===== src/rtl/dmem_arbiter_if.sv =====
// Request/response and memory-side bundle for the data-memory arbiter.
// The slave modport is the arbiter; master is the requesters plus the memory.
interface dmem_arbiter_if #(
  parameter int ADDR_W = 32,
  parameter int DATA_W = 32
);
  logic              c_req_valid, c_req_ready, c_req_we, c_req_lock;
  logic [2:0]        c_req_ctrl;
  logic [ADDR_W-1:0] c_req_addr;
  logic [DATA_W-1:0] c_req_wdata;
  logic              c_rsp_valid, c_rsp_err;
  logic [DATA_W-1:0] c_rsp_rdata;

  logic              d_req_valid, d_req_ready, d_req_we, d_req_lock;
  logic [2:0]        d_req_ctrl;
  logic [ADDR_W-1:0] d_req_addr;
  logic [DATA_W-1:0] d_req_wdata;
  logic              d_rsp_valid, d_rsp_err;
  logic [DATA_W-1:0] d_rsp_rdata;

  logic              dm_wr;
  logic [2:0]        dm_ctrl;
  logic [ADDR_W-1:0] dm_addr;
  logic [DATA_W-1:0] dm_wdata;
  logic [DATA_W-1:0] dm_rdata;

  modport slave (
    input  c_req_valid, c_req_we, c_req_lock, c_req_ctrl, c_req_addr, c_req_wdata,
    output c_req_ready, c_rsp_valid, c_rsp_err, c_rsp_rdata,
    input  d_req_valid, d_req_we, d_req_lock, d_req_ctrl, d_req_addr, d_req_wdata,
    output d_req_ready, d_rsp_valid, d_rsp_err, d_rsp_rdata,
    output dm_wr, dm_ctrl, dm_addr, dm_wdata,
    input  dm_rdata
  );

  modport master (
    output c_req_valid, c_req_we, c_req_lock, c_req_ctrl, c_req_addr, c_req_wdata,
    input  c_req_ready, c_rsp_valid, c_rsp_err, c_rsp_rdata,
    output d_req_valid, d_req_we, d_req_lock, d_req_ctrl, d_req_addr, d_req_wdata,
    input  d_req_ready, d_rsp_valid, d_rsp_err, d_rsp_rdata,
    input  dm_wr, dm_ctrl, dm_addr, dm_wdata,
    output dm_rdata
  );
endinterface


===== src/rtl/dmem_arbiter.sv =====
// Round-robin/lockable arbiter between core LSU (C) and loader/DMA (D) for the data memory.
// Optional misalignment trap: define DMEM_ARB_ALIGN_CHECK_EN.
module dmem_arbiter #(
  parameter int ADDR_W   = 32,
  parameter int DATA_W   = 32,
  parameter int MAX_HOLD = 4
) (
  input logic          clk,
  input logic          rst,
  dmem_arbiter_if.slave bus
);
  localparam logic C = 1'b0;
  localparam logic D = 1'b1;
  localparam logic [3:0] HOLD_LAST = 4'(MAX_HOLD - 1);

  typedef enum logic [1:0] {RR, LOCK_C, LOCK_D} state_t;

  typedef struct packed {
    logic              valid;
    logic              we;
    logic              lock;
    logic [2:0]        ctrl;
    logic [ADDR_W-1:0] addr;
    logic [DATA_W-1:0] wdata;
  } req_t;

  req_t [1:0]   req;
  logic [1:0]   mis, gnt;
  state_t       state, state_n;
  logic         prio, prio_n;
  logic [3:0]   hold_cnt, hold_n;
  logic         win, wsel;
  req_t         wreq;

  logic [1:0]             rsp_vld, rsp_err;
  logic [1:0][DATA_W-1:0] rsp_rdata;

  assign req[C] = '{bus.c_req_valid, bus.c_req_we, bus.c_req_lock,
                    bus.c_req_ctrl, bus.c_req_addr, bus.c_req_wdata};
  assign req[D] = '{bus.d_req_valid, bus.d_req_we, bus.d_req_lock,
                    bus.d_req_ctrl, bus.d_req_addr, bus.d_req_wdata};

  for (genvar i = 0; i < 2; i++) begin : g_req
`ifdef DMEM_ARB_ALIGN_CHECK_EN
    assign mis[i] = ((req[i].ctrl[1:0] == 2'b01) && req[i].addr[0]) ||
                    ((req[i].ctrl == 3'b010) && (req[i].addr[1:0] != 2'b00));
`else
    assign mis[i] = 1'b0;
`endif
  end

  always_ff @(posedge clk) begin
    if (rst) begin
      state    <= RR;
      prio     <= C;
      hold_cnt <= '0;
    end else begin
      state    <= state_n;
      prio     <= prio_n;
      hold_cnt <= hold_n;
    end
  end

  // hold_cnt counts every cycle in a lock state, idle or not, so an idle owner still times out
  always_comb begin
    gnt     = '0;
    state_n = state;
    prio_n  = prio;
    hold_n  = hold_cnt;
    case (state)
      RR: begin
        if (req[C].valid && (!req[D].valid || prio == C)) gnt[C] = 1'b1;
        else if (req[D].valid)                            gnt[D] = 1'b1;
        if (gnt != 2'b00) prio_n = gnt[C] ? D : C;
        if ((gnt[C] && req[C].lock) || (gnt[D] && req[D].lock)) begin
          state_n = gnt[C] ? LOCK_C : LOCK_D;
          hold_n  = '0;
        end
      end
      LOCK_C: begin
        gnt[C] = req[C].valid;
        hold_n = hold_cnt + 4'd1;
        if ((gnt[C] && !req[C].lock) || hold_cnt == HOLD_LAST) begin
          state_n = RR;
          prio_n  = D;
          hold_n  = '0;
        end
      end
      LOCK_D: begin
        gnt[D] = req[D].valid;
        hold_n = hold_cnt + 4'd1;
        if ((gnt[D] && !req[D].lock) || hold_cnt == HOLD_LAST) begin
          state_n = RR;
          prio_n  = C;
          hold_n  = '0;
        end
      end
      default: state_n = RR;
    endcase
    if (rst) gnt = '0;
  end

  assign win  = |gnt;
  assign wsel = gnt[D];
  assign wreq = req[wsel];

  assign bus.c_req_ready = gnt[C];
  assign bus.d_req_ready = gnt[D];
  assign bus.dm_wr    = win & wreq.valid & wreq.we & ~mis[wsel];
  assign bus.dm_ctrl  = win ? wreq.ctrl  : '0;
  assign bus.dm_addr  = win ? wreq.addr  : '0;
  assign bus.dm_wdata = win ? wreq.wdata : '0;

  always_ff @(posedge clk) begin
    if (rst) begin
      rsp_vld   <= '0;
      rsp_err   <= '0;
      rsp_rdata <= '0;
    end else begin
      for (int i = 0; i < 2; i++) begin
        rsp_vld[i]   <= gnt[i];
        rsp_err[i]   <= gnt[i] & mis[i];
        rsp_rdata[i] <= (gnt[i] && !req[i].we && !mis[i]) ? bus.dm_rdata : '0;
      end
    end
  end

  // Gating with rst drops a response that was registered just before reset rose
  assign bus.c_rsp_valid = rsp_vld[C] & ~rst;
  assign bus.d_rsp_valid = rsp_vld[D] & ~rst;
  assign bus.c_rsp_err   = rsp_err[C] & ~rst;
  assign bus.d_rsp_err   = rsp_err[D] & ~rst;
  assign bus.c_rsp_rdata = rsp_rdata[C];
  assign bus.d_rsp_rdata = rsp_rdata[D];
endmodule


===== src/flat_wrapper.sv =====
// flat-port wrapper written by rule: the top's interface ports become plain ports
module dmem_arbiter_flat 
#(
  parameter int ADDR_W   = 32,
  parameter int DATA_W   = 32,
  parameter int MAX_HOLD = 4
)
  (clk, rst, bus_c_req_valid, bus_c_req_we, bus_c_req_lock, bus_c_req_ctrl, bus_c_req_addr, bus_c_req_wdata, bus_c_req_ready, bus_c_rsp_valid, bus_c_rsp_err, bus_c_rsp_rdata, bus_d_req_valid, bus_d_req_we, bus_d_req_lock, bus_d_req_ctrl, bus_d_req_addr, bus_d_req_wdata, bus_d_req_ready, bus_d_rsp_valid, bus_d_rsp_err, bus_d_rsp_rdata, bus_dm_wr, bus_dm_ctrl, bus_dm_addr, bus_dm_wdata, bus_dm_rdata);
  dmem_arbiter_if #(.ADDR_W(ADDR_W), .DATA_W(DATA_W)) bus_i ();
  input logic clk;
  input logic rst;
  input wire logic [$bits(bus_i.c_req_valid)-1:0] bus_c_req_valid;
  input wire logic [$bits(bus_i.c_req_we)-1:0] bus_c_req_we;
  input wire logic [$bits(bus_i.c_req_lock)-1:0] bus_c_req_lock;
  input wire logic [$bits(bus_i.c_req_ctrl)-1:0] bus_c_req_ctrl;
  input wire logic [$bits(bus_i.c_req_addr)-1:0] bus_c_req_addr;
  input wire logic [$bits(bus_i.c_req_wdata)-1:0] bus_c_req_wdata;
  output wire logic [$bits(bus_i.c_req_ready)-1:0] bus_c_req_ready;
  output wire logic [$bits(bus_i.c_rsp_valid)-1:0] bus_c_rsp_valid;
  output wire logic [$bits(bus_i.c_rsp_err)-1:0] bus_c_rsp_err;
  output wire logic [$bits(bus_i.c_rsp_rdata)-1:0] bus_c_rsp_rdata;
  input wire logic [$bits(bus_i.d_req_valid)-1:0] bus_d_req_valid;
  input wire logic [$bits(bus_i.d_req_we)-1:0] bus_d_req_we;
  input wire logic [$bits(bus_i.d_req_lock)-1:0] bus_d_req_lock;
  input wire logic [$bits(bus_i.d_req_ctrl)-1:0] bus_d_req_ctrl;
  input wire logic [$bits(bus_i.d_req_addr)-1:0] bus_d_req_addr;
  input wire logic [$bits(bus_i.d_req_wdata)-1:0] bus_d_req_wdata;
  output wire logic [$bits(bus_i.d_req_ready)-1:0] bus_d_req_ready;
  output wire logic [$bits(bus_i.d_rsp_valid)-1:0] bus_d_rsp_valid;
  output wire logic [$bits(bus_i.d_rsp_err)-1:0] bus_d_rsp_err;
  output wire logic [$bits(bus_i.d_rsp_rdata)-1:0] bus_d_rsp_rdata;
  output wire logic [$bits(bus_i.dm_wr)-1:0] bus_dm_wr;
  output wire logic [$bits(bus_i.dm_ctrl)-1:0] bus_dm_ctrl;
  output wire logic [$bits(bus_i.dm_addr)-1:0] bus_dm_addr;
  output wire logic [$bits(bus_i.dm_wdata)-1:0] bus_dm_wdata;
  input wire logic [$bits(bus_i.dm_rdata)-1:0] bus_dm_rdata;
  assign bus_i.c_req_valid = bus_c_req_valid;
  assign bus_i.c_req_we = bus_c_req_we;
  assign bus_i.c_req_lock = bus_c_req_lock;
  assign bus_i.c_req_ctrl = bus_c_req_ctrl;
  assign bus_i.c_req_addr = bus_c_req_addr;
  assign bus_i.c_req_wdata = bus_c_req_wdata;
  assign bus_c_req_ready = bus_i.c_req_ready;
  assign bus_c_rsp_valid = bus_i.c_rsp_valid;
  assign bus_c_rsp_err = bus_i.c_rsp_err;
  assign bus_c_rsp_rdata = bus_i.c_rsp_rdata;
  assign bus_i.d_req_valid = bus_d_req_valid;
  assign bus_i.d_req_we = bus_d_req_we;
  assign bus_i.d_req_lock = bus_d_req_lock;
  assign bus_i.d_req_ctrl = bus_d_req_ctrl;
  assign bus_i.d_req_addr = bus_d_req_addr;
  assign bus_i.d_req_wdata = bus_d_req_wdata;
  assign bus_d_req_ready = bus_i.d_req_ready;
  assign bus_d_rsp_valid = bus_i.d_rsp_valid;
  assign bus_d_rsp_err = bus_i.d_rsp_err;
  assign bus_d_rsp_rdata = bus_i.d_rsp_rdata;
  assign bus_dm_wr = bus_i.dm_wr;
  assign bus_dm_ctrl = bus_i.dm_ctrl;
  assign bus_dm_addr = bus_i.dm_addr;
  assign bus_dm_wdata = bus_i.dm_wdata;
  assign bus_i.dm_rdata = bus_dm_rdata;
  dmem_arbiter #(.ADDR_W(ADDR_W), .DATA_W(DATA_W), .MAX_HOLD(MAX_HOLD)) u_core (.clk(clk), .rst(rst), .bus(bus_i));
endmodule

===== config.mk =====
export PLATFORM = asap7
export DESIGN_NAME = dmem_arbiter_flat
export DESIGN_NICKNAME = d
export VERILOG_FILES = /design/src/rtl/dmem_arbiter_if.sv /design/src/rtl/dmem_arbiter.sv /design/src/flat_wrapper.sv
export SDC_FILE = /design/constraint.sdc
export NUM_CORES = 1
export LEC_CHECK = 0
export BUFFER_PORTS_ARGS = -buffer_cell BUFx2_ASAP7_75t_R
export CELL_PAD_IN_SITES_DETAIL_PLACEMENT = 0
export CELL_PAD_IN_SITES_GLOBAL_PLACEMENT = 1
export CORE_MARGIN = 1
export CORE_UTILIZATION = 29
export CORNER = BC
export DETAILED_ROUTE_END_ITERATION = 10
export GPL_ROUTABILITY_DRIVEN = 0
export PLACE_DENSITY = 0.8
export SLEW_MARGIN = 30
export SYNTH_ARGS = -nofsm -noshare
export SYNTH_HDL_FRONTEND = slang
export SYNTH_SLANG_ARGS = --single-unit

===== constraint.sdc =====
# times in ps, capacitances in fF
create_clock -name clk -period 200 [get_ports clk]
set_input_delay 40 -clock clk [delete_from_list [all_inputs] [get_ports clk]]
set_output_delay 40 -clock clk [all_outputs]
set_load 2 [all_outputs]

==> flow_metrics.tcl, run 1 <==
set metrics [dict create \
    cap_violations 0 \
    io_buffers 309 \
    cts_num_sinks 73 \
    clkTransAtPathRegs_ps 19 \
    nNetsFinal 874 \
    crit_cells 5 \
    skew_ps 3.02 \
    crit_family "compound AO/OA/AOI/OAI gates" \
    synth_top_cell_area_share_pct 44.0 \
    setup_tns_ps -3111 \
    drt_iter0_drc 90 \
    critPathKind "reg2out" \
    yosysWarnings 1 \
    diodes 0 \
    holdPathStages 2 \
    placed_cells 756 \
    min_period_ps 251 \
    violations "setup timing" \
    multi_input_area_um2 20.1 \
    viasPerCell 6.03 \
    rows 47 \
    fin_crit_sh_pct 126 \
    synth.area.top_cells "DFFHQNx1, AO22x2, AND3x1" \
    io_pins 312 \
    grt_max_degree 33 \
    finalHoldViolCount 0 \
    crit_fanout 32 \
    cts_max_path_buffers 2 \
    relSlewSlack_pct 79.7 \
    cp-end-kind "primary output" \
    worst_slack_ps -51.5 \
    synthTopCellsByCount "INVx1, DFFHQNx1, AND3x1" \
    worst-r2r-setup-slack_ps 7 \
    ys_seq_area_share_pct 44.0 \
    die_h_um 14.9 \
    overflow 0 \
    syn_avg_cell_area_um2 0.133 \
    cts-buffers-inserted 9 \
    hold-path-endpoint "u_core.bus.d_rsp_rdata[9]" \
    reg2reg_depth 6 \
    cp_cell_sequence "AND2x4 -> OA211x2 -> BUFx12f -> AO22x2 -> BUFx3" \
    arrival_ps 211 \
    wl_mm 1.60 \
    worst_pin_slew_ps 65.0 \
    ir_drop_v 0.00478 \
    clock_latency_ps 47 \
    wl_per_cell_um 2.01 \
    place_ws_ps -10.7 \
    track_usage_pct 8.54 \
    status "finished with violations" \
    synthArstFlopShare_pct 0 \
    die_area_um2 223 \
    yosys.area.top_type "DFFHQNx1" \
    synth_most_common_cell "INVx1" \
    dpl.hpwl_mm 1.33 \
    cp.buffers_inverters 2 \
    crit_path_max_incr_delay_ps 42 \
    synth_seq_cells 73 \
    fin_cells 799 \
    synthCells 364 \
    core_um2 163 \
    cp_slowest_cell "DFFHQNx1" \
    start_kind "flop" \
    drive_above_1_share_pct 64.4 \
    grt_pass1_vias 4731 \
    reg2reg_to "u_core.bus.c_rsp_rdata[23]" \
    slew_viol_final 0 \
    drc 0 \
    final.fill_count 829 \
    min-delay-start "bus_dm_rdata[9]" \
    dr.pass1.iters 4 \
    initial_core_util_pct 29.7 \
    ant_nets 0 \
    cts_max_level 3 \
    fmax_mhz 3980 \
    hp-class "in2reg" \
    cts_tree "built" \
    setup_viol 70 \
    syn-cell-area_um2 48.4 \
    cellLeakagePower_nw 48.5 \
    register_area_um2 21.3 \
    synth_cell_type_count 28 \
    vias 4821 \
    powerDensity_mw_per_mm2 18300 \
    grt_first_pass_wirelength_mm 2.41 \
    ys.flop_type "DFFHQNx1" \
    r2r-start "u_core.state[0]" \
    die_w_um 14.9 \
    syn2layout_area_growth_pct 61.4 \
    rsz0062_at_grt "true" \
    required_ps 160 \
    root_buffer "BUFx4" \
]
==> cell families (layout without fill, tap and decap cells) <==
logic type,count (synthesis),in the layout,share of synthesized area (%)
AND/OR/NAND/NOR,85,85,15.7
flip-flops,73,73,44.0
buffers and inverters,113,453,14.3
other,1,2,0.0904
AO/OA/AOI/OAI,92,92,25.9
==> flip-flops by register name, indices dropped and copies added (netlist names) <==
| register | count |
|---|---|
| u_core.bus.c_rsp_rdata | 32 |
| u_core.bus.d_rsp_rdata | 32 |
| u_core.hold_cnt | 4 |
| u_core.prio | 1 |
| u_core.rsp_vld | 2 |
| u_core.state | 2 |
==> metrics by stage <==
step           area [µm²]  power, mW  util (%)  hold WS (ps)
2_1_floorplan        48.4      0.768         -          40.0
3_3_place_gp         72.6      0.916      44.5          47.9
3_5_place_dp         72.6      0.918      44.5          48.9
4_1_cts              76.2       1.42      46.7         0.739
5_1_grt              78.1       1.47      47.9        0.0210
6_report             78.1       1.43      47.9          2.98
==> area by class of cell <==
| class | count | share of cell area [%] |
|---|---|---|
| Tap cell | 94 | 3.51 |
| Tie cell | 2 | 0.112 |
| Timing Repair Buffer | 359 | 35.8 |
| Multi-Input combinational cell | 177 | 25.8 |
| Clock buffer | 13 | 2.74 |
| Inverter | 78 | 4.46 |
| Sequential cell | 73 | 27.3 |
| Clock inverter | 3 | 0.355 |
==> how the worst max path moves through the flow <==
stage               slack (ps)             from              end
global placement            -9  bus_c_req_valid   bus_dm_addr[6]
detailed placement         -11  bus_c_req_valid  bus_dm_addr[10]
floorplan                    8              rst   bus_dm_addr[0]
CTS                        -47  u_core.state[1]  bus_dm_wdata[5]
global route               -57  u_core.state[1]  bus_dm_addr[10]
finish                     -51  u_core.state[1]  bus_dm_addr[10]
==> power breakdown <==
part	internal, mW	leakage, nW	switching (mW)
logic	0.200	34.4	0.148
clock network	0.296	2.13	0.209
registers	0.568	12.0	0.00665
total	1.06	48.5	0.364
==> layout by cell type (no fill, tap or decap), types with 4 or more instances in the layout <==
cell / Yosys / routed
AND3x1: 65 / 65
BUFx3: 4 / 46
DFFHQNx1: 73 / 73
AO21x1: 7 / 7
BUFx2: 19 / 301
BUFx6f: 10 / 9
AO22x2: 60 / 60
AO32x1: 4 / 4
INVx1: 76 / 76
OA211x2: 7 / 7
AO22x1: 8 / 8
OR3x1: 4 / 4
BUFx4: 0 / 9
==> routing by layer <==
metal	global-route usage, %	share of wire, %	vias to the layer above	wire [µm]
M1	-	-	1907	-
M6	0	0	0	0
M3	14.7	42	453	672
M4	6.39	16	182	249
M2	16.3	33	2279	522
M7	0	0	-	0
M5	5.19	9.9	0	159
==> what timing repair did <==
action / CTS / global route
setup buffers: 2 / 0
cloned: 1 / 0
hold buffers: 0 / 24
setup endpoints to repair: 70 / 70
endpoints found under the hold margin: 0 / 42
resized for setup: 40 / 4
(Power assumes the default switching activity.)
==> run 2: changes to the inputs <==
- HOLD_SLACK_MARGIN: not set -> 12.0
- PLACE_DENSITY: 0.8 -> 0.9
==> run 2 against run 1 <==
  * The flow still finishes with violations (setup timing)
  * First-iteration DRC count shrank 27%
  * Routed wire length increased by 5.6%
  * Clock-buffer cell count unchanged
  * Utilization grew 1.6 points
  * Power shrank 5.0%
  * Hold slack gained 12 ps
  * Design area grew 3.3%
  * Critical path depth is 1 higher
  * Sequential share of layout area shrank 0.87 points
  * Register-to-register slack improved by 13 ps
  * Clock skew grew 0.42 ps
  * Worst setup slack got worse by 3.5 ps
  * Critical path type unchanged
  * Highest routed layer unchanged
==> flow_metrics.tcl, run 2 (synthesis results as in run 1) <==
set metrics [dict create \
    ant_nets 0 \
    rsz0062_at_grt "true" \
    ir_drop_v 0.00498 \
    fin_cells 817 \
    crit_family "compound AO/OA/AOI/OAI gates" \
    finalHoldViolCount 0 \
    critPathKind "reg2out" \
    track_usage_pct 8.78 \
    violations "setup timing" \
    die_area_um2 223 \
    io_buffers 309 \
    die_w_um 14.9 \
    grt_first_pass_wirelength_mm 2.52 \
    multi_input_area_um2 20.3 \
    reg2reg_depth 7 \
    layout_commonest_cell "BUFx2" \
    m4_wirelength_um 229 \
    slew_viol_final 0 \
    holdPathStages 3 \
    dr_wl_m3_um 719 \
    clkTransAtPathRegs_ps 19 \
    root_buffer "BUFx4" \
    start_kind "flop" \
    drt_iter0_drc 66 \
    skew_ps 3.45 \
    setup_viol 70 \
    wl_per_cell_um 2.07 \
    worst_slack_ps -54.9 \
    finalPower_mw 1.36 \
    placed_cells 752 \
    cap_violations 0 \
    io_pins 312 \
    hp-class "in2reg" \
    cellLeakagePower_nw 51.5 \
    grt_max_degree 33 \
    drive_above_1_share_pct 66.4 \
    powerDensity_mw_per_mm2 16800 \
    min_period_ps 255 \
    cp_slowest_cell "DFFHQNx1" \
    drc 0 \
    viasPerCell 6.16 \
    crit_cells 6 \
    vias 5033 \
    cp.buffers_inverters 3 \
    final.fill_count 830 \
    cts_num_sinks 73 \
    dr.pass1.iters 4 \
    rows 47 \
    crit_fanout 8 \
    postLayoutCellArea_um2 80.7 \
    cts_max_level 3 \
    cts_tree "built" \
    post_dp_cell_area_um2 72.1 \
    initial_core_util_pct 29.7 \
    clock_latency_ps 46 \
    relSlewSlack_pct 74.6 \
    die_h_um 14.9 \
    wl_mm 1.69 \
    worst_pin_slew_ps 81.3 \
    core_um2 163 \
    register_area_um2 21.3 \
    required_ps 160 \
    crit_top_cell "BUFx3" \
    cp-end-kind "primary output" \
    overflow 0 \
    grt_pass1_vias 4956 \
    cts_max_path_buffers 2 \
    cts-buffers-inserted 9 \
    cp_cell_sequence "AND2x4 -> OA211x2 -> BUFx3 -> BUFx12f -> AO22x2 -> BUFx3" \
    dpl.hpwl_mm 1.35 \
    timing.hold.ws_ps 15.2 \
    syn2layout_area_growth_pct 66.7 \
    fmax_mhz 3920 \
    arrival_ps 215 \
    fin_crit_sh_pct 127 \
    nNetsFinal 892 \
    crit_path_max_incr_delay_ps 43 \
    mostFrequentLayoutCells "BUFx2, BUFx3, INVx1, DFFHQNx1, AO22x2" \
    diodes 0 \
    wl_m2_um 584 \
    status "finished with violations" \
]
==> run 2: metal layers <==
layer	GRT usage (%)	vias up	share of wire (%)
M2	17.3	2464	34
M1	-	1943	-
M7	0	-	0
M3	15.9	438	42
M6	0	0	0
M4	5.42	188	14
M5	4.84	0	9.4
==> run 2: cell type report <==
class | instances | area share (%)
flip-flops and latches | 73 | 26.4
inverters | 78 | 4.32
clock inverters | 3 | 0.307
multi-input cells | 177 | 25.1
tie cells | 2 | 0.108
well taps | 94 | 3.40
repair buffers | 377 | 38.4
clock buffers | 13 | 1.95
==> run 2: per-stage QoR <==
stage / setup TNS (ps) / worst slack, ps / util, %
detailed placement: -672 / -16.0 / 44.2
global route: -4111 / -63.2 / 49.5
finish: -3533 / -54.9 / 49.5
CTS: -3252 / -50.5 / 48.1
floorplan: 0 / 7.52 / -
global placement: -666 / -13.8 / 44.2
==> run 2: worst reg2reg max path: stages, from the launching register on <==
cell      delay, ps
DFFHQNx1         43
AND2x4           19
AOI211x1         15
BUFx6f           20
BUFx6f           19
BUFx6f           13
BUFx3            20
AND3x1           23
==> run 2: worst paths after layout <==
| check | startpoint | to | slack [ps] |
|---|---|---|---|
| setup / recovery | u_core.state[1] | bus_dm_addr[5] | -55 |
| hold / removal | bus_dm_rdata[15] | u_core.bus.c_rsp_rdata[15] | 15 |
| setup reg to reg | u_core.state[1] | u_core.bus.d_rsp_rdata[25] | 20 |
| hold reg to reg | u_core.hold_cnt[3] | u_core.hold_cnt[3] | 49 |
==> run 2: report_power, final <==
| part | internal [mW] | leakage, nW | switching (mW) | total, mW |
|---|---|---|---|---|
| Combinational | 0.228 | 38.1 | 0.158 | 0.386 |
| Sequential | 0.569 | 12.0 | 0.00653 | 0.576 |
| Clock | 0.202 | 1.45 | 0.194 | 0.396 |
==> run 2: what timing repair did <==
item                       in CTS  in global routing
hold buffers                   32                  0
pin swaps                       0                 47
cloned                          3                  6
setup buffers                   4                  4
setup endpoints to repair      70                 70
gates resized for setup        70                 47
hold endpoints to repair       64                  0
==> run 3: changes to the inputs <==
- PLACE_DENSITY: 0.9 -> not set
- PLACE_DENSITY_LB_ADDON: not set -> 0.1
==> run 3 against run 2 <==
  * The run still ends with setup timing unresolved
  * Clock-buffer cell count is 3 lower
  * Sequential share of layout area is 0.46 points higher
  * Die area stayed put
  * First-iteration DRC count is 100% higher
  * Power is 4.1% lower
  * Maximum frequency is 0.48% lower
  * Critical endpoint is now bus_dm_addr[10]
==> flow_metrics.tcl, run 3 (synthesis results as in run 1) <==
set metrics [dict create \
    relSlewSlack_pct 75.4 \
    cellLeakagePower_nw 48.0 \
    layout_commonest_cell "BUFx2" \
    dr_wl_m3_um 684 \
    arrival_ps 216 \
    grt_pass1_vias 4872 \
    io_buffers 309 \
    io_pins 312 \
    holdPathStages 3 \
    critPathKind "reg2out" \
    reg2reg_depth 6 \
    crit_family "compound AO/OA/AOI/OAI gates" \
    grt_max_degree 47 \
    crit_path_max_incr_delay_ps 43 \
    postCtsSetupBuffers 0 \
    initial_core_util_pct 29.7 \
    m4_wirelength_um 288 \
    cp.buffers_inverters 2 \
    fin_cells 836 \
    syn2layout_area_growth_pct 63.9 \
    fmax_mhz 3900 \
    wl_m2_um 532 \
    cp-end-kind "primary output" \
    die_w_um 14.9 \
    die_area_um2 223 \
    ant_nets 0 \
    final.fill_count 884 \
    start_kind "flop" \
    crit_fanout 33 \
    grt_first_pass_wirelength_mm 2.52 \
    powerDensity_mw_per_mm2 16400 \
    worst_pin_slew_ps 78.8 \
    clkTransAtPathRegs_ps 20 \
    slew_viol_final 0 \
    track_usage_pct 9.06 \
    setup_viol 70 \
    placed_cells 753 \
    mostFrequentLayoutCells "BUFx2, INVx1, DFFHQNx1, AND3x1, AO22x2" \
    skew_ps 2.71 \
    rsz0062_at_grt "true" \
    wl_per_cell_um 2.03 \
    die_h_um 14.9 \
    nNetsFinal 911 \
    viasPerCell 6.01 \
    rows 47 \
    core_um2 163 \
    status "finished with violations" \
    cts_max_level 3 \
    min_period_ps 256 \
    drt_iter0_drc 132 \
    hp-class "in2reg" \
    root_buffer "BUFx4" \
    cts_max_path_buffers 2 \
    drive_above_1_share_pct 66.2 \
    cts_tree "built" \
    ir_drop_v 0.00433 \
    dpl.hpwl_mm 1.37 \
    vias 5028 \
    hold-path-endpoint "u_core.bus.d_rsp_rdata[24]" \
    min-delay-start "bus_dm_rdata[24]" \
    drc 0 \
    reg2reg_to "u_core.prio" \
    wl_mm 1.70 \
    violations "setup timing" \
    worst_slack_ps -56.2 \
    worst-r2r-setup-slack_ps 25 \
    r2r-start "u_core.state[0]" \
    cp_cell_sequence "AND2x4 -> OA211x2 -> BUFx10 -> AO22x2 -> BUFx2" \
    overflow 0 \
    required_ps 160 \
    diodes 0 \
    dr.pass1.iters 3 \
    cts-buffers-inserted 9 \
    cap_violations 0 \
    cp_slowest_cell "DFFHQNx1" \
    clock_latency_ps 47 \
    finalHoldViolCount 0 \
    cts_num_sinks 73 \
    fin_crit_sh_pct 128 \
    timing.hold.ws_ps 14.3 \
]
[run 3: worst min-delay path: stages]
cell and delay [ps]:
BUFx2 11, BUFx2 13, AND3x1 11
[run 3: how the worst max path moves through the flow]
| stage | startpoint | endpoint | slack (ps) | cells past startpoint |
|---|---|---|---|---|
| floorplan | rst | bus_dm_addr[0] | 8 | 6 |
| global placement | bus_c_req_valid | bus_d_req_ready | -8 | 6 |
| detailed placement | bus_c_req_valid | bus_d_req_ready | -10 | 6 |
| CTS | u_core.state[1] | bus_dm_addr[10] | -54 | 5 |
| global route | u_core.state[1] | bus_dm_addr[5] | -66 | 5 |
| finish | u_core.state[1] | bus_dm_addr[10] | -56 | 5 |
[run 3: stage by stage]
stage                     setup slack [ps]  cell area [µm²]  total power, mW  utilization [%]  TNS [ps]
after floorplan                       7.52             48.4            0.768                -         0
after global placement               -7.91             72.3            0.915             44.3      -348
after detailed placement             -9.73             72.3            0.916             44.3      -403
after CTS                            -54.2             78.0             1.30             47.8     -3562
after global routing                 -66.3             79.3             1.34             48.6     -4269
final                                -56.2             79.3             1.30             48.6     -3587
[run 3: layout make-up]
| type | instances | area (µm²) | area share [%] |
|---|---|---|---|
| flip-flops and latches | 73 | 21.3 | 26.8 |
| well taps | 94 | 2.74 | 3.46 |
| clock inverters | 6 | 0.627 | 0.791 |
| clock buffers | 10 | 1.04 | 1.31 |
| multi-input cells | 177 | 20.1 | 25.4 |
| repair buffers | 396 | 29.9 | 37.7 |
| inverters | 78 | 3.48 | 4.39 |
| tie cells | 2 | 0.0875 | 0.110 |
[run 3: timing repair]
| item | CTS | global route |
|---|---|---|
| hold buffers | 54 | 13 |
| endpoints found under the hold margin | 65 | 21 |
| resized for setup | 3 | 10 |
| pin swaps | 0 | 5 |
| endpoints found under the setup margin | 70 | 70 |
| gates cloned | 0 | 0 |
[run 3: routing by layer]
metal | track usage [%] | part of all wire [%] | vias up
M1 | - | - | 1981
M6 | 0 | 0 | 0
M3 | 15.4 | 40 | 471
M7 | 0 | 0 | -
M2 | 15.9 | 31 | 2383
M4 | 7.34 | 17 | 191
M5 | 6.70 | 12 | 2
[run 3: where the power goes]
group / internal [mW] / total [mW] / switching, mW
sequential: 0.568 / 0.574 / 0.00664
combinational: 0.203 / 0.354 / 0.151
clock: 0.145 / 0.373 / 0.229
total: 0.915 / 1.30 / 0.386
